`src/rtl/alu_seq.sv`:
```
// alu_seq: registered ALU with valid/ready handshakes and a 2*WIDTH accumulator.
// Define ALU_MULT_EN to build the multi-cycle shift-add multiplier for op 010.
module alu_seq #(
   parameter int WIDTH = 4
) (
   input  logic                 clock,
   input  logic                 resetn,
   input  logic                 in_valid,
   output logic                 in_ready,
   input  logic [2:0]           op,
   input  logic [WIDTH-1:0]     a,
   input  logic [WIDTH-1:0]     b,
   input  logic                 use_acc,
   input  logic                 acc_clr,
   output logic                 out_valid,
   input  logic                 out_ready,
   output logic [2*WIDTH-1:0]   result,
   output logic [2*WIDTH-1:0]   acc,
   output logic                 busy
);

   localparam int N = 2 * WIDTH;

   typedef enum logic [1:0] {
      IDLE = 2'd0,
      BUSY = 2'd1,
      DONE = 2'd2
   } state_t;

   state_t           state;
   state_t           state_nxt;
   logic             accept;
   logic             load;
   logic [N-1:0]     load_val;
   logic [N-1:0]     alu_res;
   logic [WIDTH-1:0] opb;
   logic [WIDTH:0]   sum;
   logic [WIDTH:0]   diff;

   assign in_ready  = (state == IDLE);
   assign out_valid = (state == DONE);
   assign accept    = in_valid && in_ready;

   assign opb  = use_acc ? acc[WIDTH-1:0] : b;
   assign sum  = {1'b0, a} + {1'b0, opb};
   assign diff = {1'b0, a} - {1'b0, opb};

   always_comb begin
      alu_res = '0;
      unique case (op)
         3'b000:  alu_res = {{(N-WIDTH-1){1'b0}}, sum};
         3'b001:  alu_res = {{(N-WIDTH-1){1'b0}}, diff};
         3'b011:  alu_res = {a | opb, a ^ opb};
         3'b100:  alu_res[0] = |{a, opb};
         3'b101:  alu_res[0] = &{a, opb};
         3'b110:  alu_res = {a, opb};
         // shifting by N or more already yields zero
         3'b111:  alu_res = acc << opb;
         default: alu_res = '0;
      endcase
   end

`ifdef ALU_MULT_EN
   localparam int CW = $clog2(WIDTH + 1);

   logic [CW-1:0]    cnt;
   logic [N-1:0]     mcand;
   logic [N-1:0]     prod;
   logic [N-1:0]     prod_nxt;
   logic [WIDTH-1:0] mplier;

   assign prod_nxt = mplier[0] ? prod + mcand : prod;
   assign busy     = (state == BUSY);

   always_ff @(posedge clock) begin
      if (!resetn) begin
         cnt    <= '0;
         mcand  <= '0;
         mplier <= '0;
         prod   <= '0;
      end else if (accept && op == 3'b010) begin
         cnt    <= CW'(WIDTH);
         mcand  <= {{WIDTH{1'b0}}, a};
         mplier <= opb;
         prod   <= '0;
      end else if (state == BUSY) begin
         cnt    <= cnt - CW'(1);
         mcand  <= mcand << 1;
         mplier <= mplier >> 1;
         prod   <= prod_nxt;
      end
   end
`else
   assign busy = 1'b0;
`endif

   always_comb begin
      state_nxt = state;
      load      = 1'b0;
      load_val  = alu_res;
      unique case (state)
         IDLE: begin
            if (accept) begin
`ifdef ALU_MULT_EN
               if (op == 3'b010) begin
                  state_nxt = BUSY;
               end else begin
                  state_nxt = DONE;
                  load      = 1'b1;
               end
`else
               state_nxt = DONE;
               load      = 1'b1;
`endif
            end
         end
         BUSY: begin
`ifdef ALU_MULT_EN
            // last partial product goes straight into result
            if (cnt == CW'(1)) begin
               state_nxt = DONE;
               load      = 1'b1;
               load_val  = prod_nxt;
            end
`else
            state_nxt = IDLE;
`endif
         end
         DONE: begin
            if (out_ready) begin
               state_nxt = IDLE;
            end
         end
         default: state_nxt = IDLE;
      endcase
   end

   always_ff @(posedge clock) begin
      if (!resetn) begin
         state  <= IDLE;
         result <= '0;
         acc    <= '0;
      end else begin
         state <= state_nxt;
         if (load) begin
            result <= load_val;
         end
         if (acc_clr) begin
            acc <= '0;
         end else if (load) begin
            acc <= load_val;
         end
      end
   end

endmodule

```
`config.mk`:
```
export PLATFORM = asap7
export DESIGN_NAME = alu_seq
export DESIGN_NICKNAME = d
export VERILOG_FILES = /design/src/rtl/alu_seq.sv
export SDC_FILE = /design/constraint.sdc
export NUM_CORES = 1
export LEC_CHECK = 0
export BUFFER_PORTS_ARGS = -buffer_cell BUFx2_ASAP7_75t_R
export CORE_UTILIZATION = 61
export CORNER = TC
export DETAILED_ROUTE_END_ITERATION = 7
export PLACE_DENSITY = 0.93
export SYNTH_ARGS = -nofsm -noshare
export SYNTH_HDL_FRONTEND = slang
export SYNTH_SLANG_ARGS = --single-unit
```
`constraint.sdc`:
```
# times in ps, capacitances in fF
create_clock -name clock -period 575 [get_ports clock]
set_clock_uncertainty 20 [all_clocks]
set_input_delay 57.5 -clock clock [delete_from_list [all_inputs] [get_ports clock]]
set_output_delay 57.5 -clock clock [all_outputs]
set_load 2 [all_outputs]
```
After elaboration in Yosys (flattened, before gate mapping). Index checks and enable logic that the tools add are counted.

Logic and storage cells: 33. Latch bits: 0. Memories kept: 0. Output and inout bits: 19. Register bits after elaboration: 18. Memory bits (read-only): 0. Input bits: 17. Memory bits (writable): 0.

$lt $le $gt $ge: 0. Multipliers: 0. Shift operators: 1. Mux-type cells: 8. Equality and inequality tests: 9. Add/sub/neg operators: 2. Reductions and logical operators: 7. Divide/modulo/power cells: 0. Bitwise operators: 3.

Operators with widths (number): $pmux W7 S5 (1); $eq A3 B3 Y1 const B (4); $reduce_and A8 Y1 (1); $reduce_or A8 Y1 (1); $shl A8 B4 Y8 (1); $pmux W1 S7 (1); $add A4 B4 Y5 (1); $sub A4 B4 Y5 (1); $mux W2 (2); $mux W4 (1); $ne A2 B1 Y1 const B (2); $or A4 B4 Y4 (1); $pmux W2 S2 (1); $xor A4 B4 Y4 (1); $eq A3 B1 Y1 const B (1); $eq A3 B2 Y1 const B (1); $logic_not A3 Y1 (1); $eq A2 B2 Y1 const B (1); $logic_not A2 Y1 (1); $mux W1 (2); $reduce_and A2 Y1 (1); $reduce_or A2 Y1 (1); $logic_and A1 B1 Y1 (1); $not A1 Y1 (1).

Depth between registers and ports, before layout. Gate-level depths: netlist of the first run.

Depth in word-level cells: 4. Depth in mapped cells: 14. Gate-level depth less buffers: 13.

Worst setup path after synthesis of the first run. No wires, ideal clock.

Path type: register to register. From: reg acc[1]. To: reg result[3]. Path slack: 157.2 ps. Required time: 533.6 ps. Buffers on the path: 0. Cell stages (with the launch flop): 14. Arrival time: 376.4 ps. Setup time: 21.4 ps. Period minus slack after synthesis: 417.8 ps. Path through: DFFHQNx1 -> INVx2 -> NAND2x1 -> NAND2x1 -> INVx1 -> FAx1 -> INVx1 -> FAx1 -> OR3x1 -> AO21x1 -> AND3x1 -> OA211x2 -> AND4x1 -> AOI211x1.

Longest elaborated chain between the ends: 3. Elaborated cells on any way between the ends: 5. Classes of those cells: add/sub: 2; shift: 1; mux: 2.

RTL lines: start: declaration (line 18) `output logic [2*WIDTH-1:0] acc,`; start signal: assignment (line 151) `acc <= load_val;`; $mux W4 (line 44) `assign opb = use_acc ? acc[WIDTH-1:0] : b;`; $sub A4 B4 Y5, or another cell as far along (line 46) `assign diff = {1'b0, a} - {1'b0, opb};`; $pmux W7 S5 * (line 50) `unique case (op)`; end signal: assignment (line 146) `result <= load_val;`; end: declaration (line 17) `output logic [2*WIDTH-1:0] result,`.

Every way passes the cells marked *; elsewhere a longest branch is shown, timed or not. A chain may end at the register's enable or synchronous reset.

Worst setup path in the final report of the first run. Ends and elaborated chain as after synthesis.

==> results of run 1 <==
power breakdown:
part,internal (uW),leakage [uW],switching (uW)
clock,12.6,0.000512,11.4
sequential,37.7,0.00381,1.52
combinational,18.4,0.0192,23.1
total,68.7,0.0235,36.0
area by class of cell:
| class | instances | area [sq um] |
|---|---|---|
| Clock buffer | 4 | 0.423 |
| Fill cell | 214 | 11.4 |
| Inverter | 37 | 1.84 |
| Multi-Input combinational cell | 160 | 17.7 |
| Sequential cell | 17 | 4.96 |
| Tap cell | 46 | 1.34 |
| Tie cell | 1 | 0.0437 |
| Timing Repair Buffer | 35 | 2.57 |
routing by layer:
layer / up-vias / routed length (um) / global-route usage, %
M7: - / 0 / 0
M6: 0 / 0 / 0
M5: 2 / 24 / 3.22
M4: 35 / 76 / 3.19
M3: 174 / 281 / 21.1
M2: 1137 / 186 / 21.4
M1: 846 / - / -
layout by cell type (no fill, tap or decap), types with 3 or more instances in the layout:
cell type / instances
INVx2: 5
NOR2x1: 5
INVx1: 31
NAND2x2: 3
AND3x1: 16
FAx1: 3
OAI21x1: 3
NAND2x1: 17
DFFHQNx1: 17
OA211x2: 13
AND2x2: 11
BUFx2: 37
AOI211x1: 9
AO21x1: 21
OR3x1: 13
OA21x2: 15
flip-flops by register name, summed over array words and instances, names as in the netlist:
register and cells:
acc 8, result 8, state 1
how the worst max path moves through the flow:
stage,start,end,slack [ps],depth (start not counted)
CTS,acc[1],result[3],122,13
floorplan,acc[1],result[3],157,13
global route,acc[1],acc[3],106,13
detailed placement,use_acc,result[3],107,14
finish,acc[1],result[3],118,13
global placement,use_acc,result[3],112,13
per-stage QoR:
step	power [uW]	hold WS [ps]	utilization [%]	cell area (sq um)
5_1_grt	107	13.8	71.7	28.9
6_report	105	14.5	71.7	28.9
4_1_cts	105	14.5	71.7	28.9
3_5_place_dp	81.7	39.5	70.7	28.4
2_1_floorplan	75.5	36.3	-	26.0
3_3_place_gp	81.3	38.4	70.7	28.4
critical path, cell delays in order (launching register included):
cell,delay (ps)
DFFHQNx1,68
INVx2,23
NAND2x1,17
NAND2x1,51
INVx1,33
FAx1,41
INVx1,21
FAx1,31
OR3x1,25
AO21x1,18
AND3x1,23
OA211x2,26
AND4x1,38
AOI211x1,14
kinds of logic after synthesis:
| kind of cell | after synthesis |
|---|---|
| simple gates | 78 |
| compound gates | 75 |
| xor+xnor | 2 |
| fa+ha+maj | 5 |
| buf+inv | 47 |
| other cells | 1 |
| flops | 17 |
==> results.sh, run 1 <==
export IMPL_outcome="completed"
export IMPL_nNetsFinal=275
export IMPL_drtIter0Drc=60
export IMPL_cts_buffers_inserted=3
export IMPL_synth_compound_area_share_pct=34.7
export IMPL_maxCapViolations=0
export IMPL_num_io_pins=36
export IMPL_placed_cells=296
export IMPL_crit_path_max_fanout=11
export IMPL_wl_per_cell_um=1.90
export IMPL_synth_area_sq_um=26.0
export IMPL_synthSimpleGateAreaFrac_pct=28.8
export IMPL_synth_top_area_share_pct=19.1
export IMPL_synth_xor_area_share_pct=1.23
export IMPL_routed_wl_um=570
export IMPL_synth_top_area_cell="DFFHQNx1"
export IMPL_finalSetupViolations=0
export IMPL_setup_ws_ps=118
export IMPL_yosys_area_share_adder_pct=3.37
export IMPL_ys_seq_area_share_pct=19.1
export IMPL_dr_pass1_iters=2
export IMPL_r2r_start="acc[1]"
export IMPL_num_rows=23
export IMPL_post_drt_via_cell_ratio=7.31
export IMPL_timing_fmax_ghz=2.19
export IMPL_cts_tree="built"
export IMPL_worstPathArrival_ps=477
export IMPL_worst_pin_slew_ps=90.0
export IMPL_root_buffer="BUFx2"
export IMPL_reg2reg_to="result[3]"
export IMPL_grt_pass1_vias=2068
export IMPL_place_ws_ps=107
export IMPL_hold_viol=0
export IMPL_path_clk_slew_ps=32
export IMPL_max_clock_path_buffers=2
export IMPL_synthArstFlopShare_pct=0
export IMPL_crit_path_end_kind="flop"
export IMPL_clock_sinks=17
export IMPL_slew_viol_final=0
export IMPL_power_leakage_uw=0.0235
export IMPL_initial_core_util_pct=64.6
export IMPL_setup_tns_final_ps=0
export IMPL_worstHoldPathCells=3
export IMPL_ir_drop_mv=0.922
export IMPL_diodes=0
export IMPL_die_area_sq_um=72.7
export IMPL_post_cts_setup_buffers=0
export IMPL_fin_crit_sh_pct=79.4
export IMPL_postCtsHoldBufs=0
export IMPL_regToRegSetupSlack_ps=118
export IMPL_cts_resized=0
export IMPL_clkLatencyLatePin_ps=47
export IMPL_place_hpwl_um=467
export IMPL_route_detailed_drc=0
export IMPL_antenna_left=0
export IMPL_port_buffers=34
export IMPL_gp_congestion=0.544
export IMPL_worst_r2r_cell_count=13
export IMPL_synth_area_leaders="DFFHQNx1 (19%), AO21x1 (7.1%), AOI211x1 (6.1%)"
export IMPL_vias=2194
export IMPL_grt_max_degree=17
export IMPL_grt_usage_pct=10.1
export IMPL_overflow=0
export IMPL_critPathKind="reg -> reg"
export IMPL_synth_comb_area_leader="compound AO/OA/AOI/OAI gates"
export IMPL_core_area_sq_um=40.2
export IMPL_ys_warn_count=1
export IMPL_drive_gt1_share_pct=39.4
export IMPL_worstHoldStart="out_ready"
export IMPL_ys_ff_latch=17
export IMPL_start_kind="flop"
export IMPL_die_h_um=8.53
export IMPL_die_w_um=8.53
export IMPL_rsz0062_at_grt="no"
export IMPL_syn_to_final_growth_pct=11.0
export IMPL_grt_pass1_wl_um=906
export IMPL_min_path_type="in -> reg"
export IMPL_syn_nets=245
export IMPL_stdcell_count=300
export IMPL_ctsHtreeMaxLevel=1
export IMPL_syn_area_per_cell_sq_um=0.116
export IMPL_powerDensity_nw_per_um2=3630
export IMPL_period_needed_ps=457
export IMPL_synthDistinctLibCells=43
export IMPL_yosysMostFrequentCell="INVx1"
export IMPL_required_ps=596
export IMPL_slew_headroom_pct=71.9
export IMPL_synthCells=225
export IMPL_synth_common_cells="INVx1 (31), AO21x1 (21), DFFHQNx1 (17), NAND2x1 (17), AND3x1 (16)"
export IMPL_min_to="state[1]"
export IMPL_ys_flop_type="DFFHQNx1"
No activity file was read; power rests on OpenSTA's default activity.
==> run 2, diff against run 1 <==
- CORE_UTILIZATION: 61 -> 57
- PLACE_DENSITY: 0.93 -> 0.88
- clock period: 575 -> 435 ps (I/O delays scaled with it)
==> run 2 against run 1 <==
  * Worst hold slack got worse by 10 ps
  * Cell area increased by 0.96%
  * Routed wire length decreased by 0.70%
  * Via count increased by 2.7%
  * Combinational power increased by 34%
  * First-iteration DRC count decreased by 23%
  * Critical path type unchanged
  * Largest power group unchanged
==> results.sh, run 2 (synthesized netlist as in run 1, its figures left out) <==
export IMPL_initial_core_util_pct=59.9
export IMPL_required_ps=453
export IMPL_dr_pass1_iters=2
export IMPL_fin_area_sq_um=29.1
export IMPL_place_area_sq_um=28.9
export IMPL_wl_per_cell_um=1.85
export IMPL_slew_headroom_pct=75.2
export IMPL_min_path_type="in -> reg"
export IMPL_cts_resized=0
export IMPL_multi_input_area_sq_um=17.7
export IMPL_grt_max_degree=17
export IMPL_worstHoldStart="out_ready"
export IMPL_grt_usage_pct=9.17
export IMPL_swShare_pct=35.5
export IMPL_num_rows=24
export IMPL_cpPeakStageDelay_ps=68
export IMPL_startpoint="acc[1]"
export IMPL_maxCapViolations=0
export IMPL_critPathKind="reg -> reg"
export IMPL_die_area_sq_um=76.6
export IMPL_slew_viol_final=0
export IMPL_fin_crit_sh_pct=95.3
export IMPL_path_clk_slew_ps=28
export IMPL_ctsHtreeMaxLevel=1
export IMPL_setup_tns_final_ps=0
export IMPL_postCtsHoldBufs=0
export IMPL_critical_path_slowest_cell="DFFHQNx1"
export IMPL_ir_drop_mv=1.24
export IMPL_post_drt_via_cell_ratio=7.36
export IMPL_worstHoldPathCells=3
export IMPL_m4_length_um=65
export IMPL_die_h_um=8.75
export IMPL_p_int_uw=84.2
export IMPL_share_comb_of_total_power_pct=42.6
export IMPL_period_needed_ps=415
export IMPL_gp_congestion=0.546
export IMPL_cts_buffers_inserted=3
export IMPL_power_leakage_uw=0.0239
export IMPL_cts_tree="built"
export IMPL_max_clock_path_buffers=2
export IMPL_overflow=0
export IMPL_root_buffer="BUFx2"
export IMPL_placed_cells=302
export IMPL_powerDensity_nw_per_um2=4480
export IMPL_layout_common_cells="BUFx2 (38), INVx1 (31), AO21x1 (21), NAND2x1 (17), DFFHQNx1 (17)"
export IMPL_outcome="completed"
export IMPL_grt_pass1_vias=2062
export IMPL_regArea_sq_um=4.96
export IMPL_critical_path_buf_inv_count=3
export IMPL_core_area_sq_um=43.4
export IMPL_p_switching_uw=46.4
export IMPL_num_io_pins=36
export IMPL_timing_fmax_ghz=2.41
export IMPL_clockPowerShare_pct=17.7
export IMPL_hold_viol=0
export IMPL_start_kind="flop"
export IMPL_worst_pin_slew_ps=79.3
export IMPL_crit_chain="INVx2, NAND2x1, NAND2x1, INVx1, FAx1, INVx1, FAx1, OR3x1, AO21x1, AND3x1, OA211x2, AND4x1, AOI211x1"
export IMPL_worst_r2r_cell_count=13
export IMPL_seqPwrFrac_pct=39.7
export IMPL_nNetsFinal=279
export IMPL_clkLatencyLatePin_ps=44
export IMPL_fillCellCount=236
export IMPL_crit_path_max_fanout=6
export IMPL_crit_family="simple AND/OR/NAND/NOR gates"
export IMPL_diodes=0
export IMPL_stdcell_count=306
export IMPL_grt_pass1_wl_um=923
export IMPL_layout_commonest_cell="BUFx2"
export IMPL_vias=2253
export IMPL_finalSetupViolations=0
export IMPL_route_detailed_drc=0
export IMPL_top_regs="acc (8), result (8), state (1)"
export IMPL_route_m3_wl_um=280
export IMPL_place_hpwl_um=473
export IMPL_worst_path_stages=13
export IMPL_antenna_left=0
export IMPL_drtIter0Drc=46
export IMPL_rsz0062_at_grt="no"
export IMPL_die_w_um=8.75
export IMPL_port_buffers=34
export IMPL_routed_wl_um=566
export IMPL_drive_gt1_share_pct=40.3
export IMPL_syn_to_final_growth_pct=12.1
export IMPL_r2r_start="acc[1]"
export IMPL_crit_path_end_kind="flop"
export IMPL_wl_m2_um=194
export IMPL_worstPathArrival_ps=433
export IMPL_post_cts_setup_buffers=0
export IMPL_clock_sinks=17
## run 2: tightest hold or removal path: stages
cell    delay, ps
BUFx2          13
NOR2x1          7
OA21x2         22
## run 2: power by group through the flow
stage	Sequential (uW)	Combinational (uW)	Clock, uW
3_5_place_dp	53.8	55.1	0
6_report	51.9	55.7	23.1
5_1_grt	52.0	57.8	24.7
4_1_cts	51.9	55.3	23.1
2_1_floorplan	53.6	46.1	0
3_3_place_gp	53.7	54.6	0
## run 2: cell type report
| cell class | count | area share (%) |
|---|---|---|
| multi-input cells | 160 | 60.7 |
| flip-flops and latches | 17 | 17.0 |
| repair buffers | 39 | 10.0 |
| inverters | 37 | 6.30 |
| well taps | 48 | 4.80 |
| clock buffers | 4 | 1.00 |
| tie cells | 1 | 0.150 |
## run 2: through the flow
stage	total power, uW	hold WS (ps)	setup slack, ps	utilization [%]
4_1_cts	130	4.31	24.4	67.2
3_5_place_dp	109	39.9	22.9	66.5
5_1_grt	135	3.59	9.39	67.2
3_3_place_gp	108	38.4	31.0	66.5
6_report	131	4.48	20.4	67.2
2_1_floorplan	99.7	36.3	17.2	-
## run 2: worst paths after layout
check              endpoint  slack (ps)
hold reg to reg   result[3]          39
setup reg to reg  result[3]          20
setup / recovery  result[3]          20
hold / removal     state[1]           4
## run 2: per-layer routing
metal	up-vias	global-route usage (%)	share of wire [%]
M5	0	2.86	4.6
M6	0	0	0
M4	29	2.09	11
M2	1183	20.1	34
M7	-	0	0
M3	187	19.2	49
M1	854	-	-
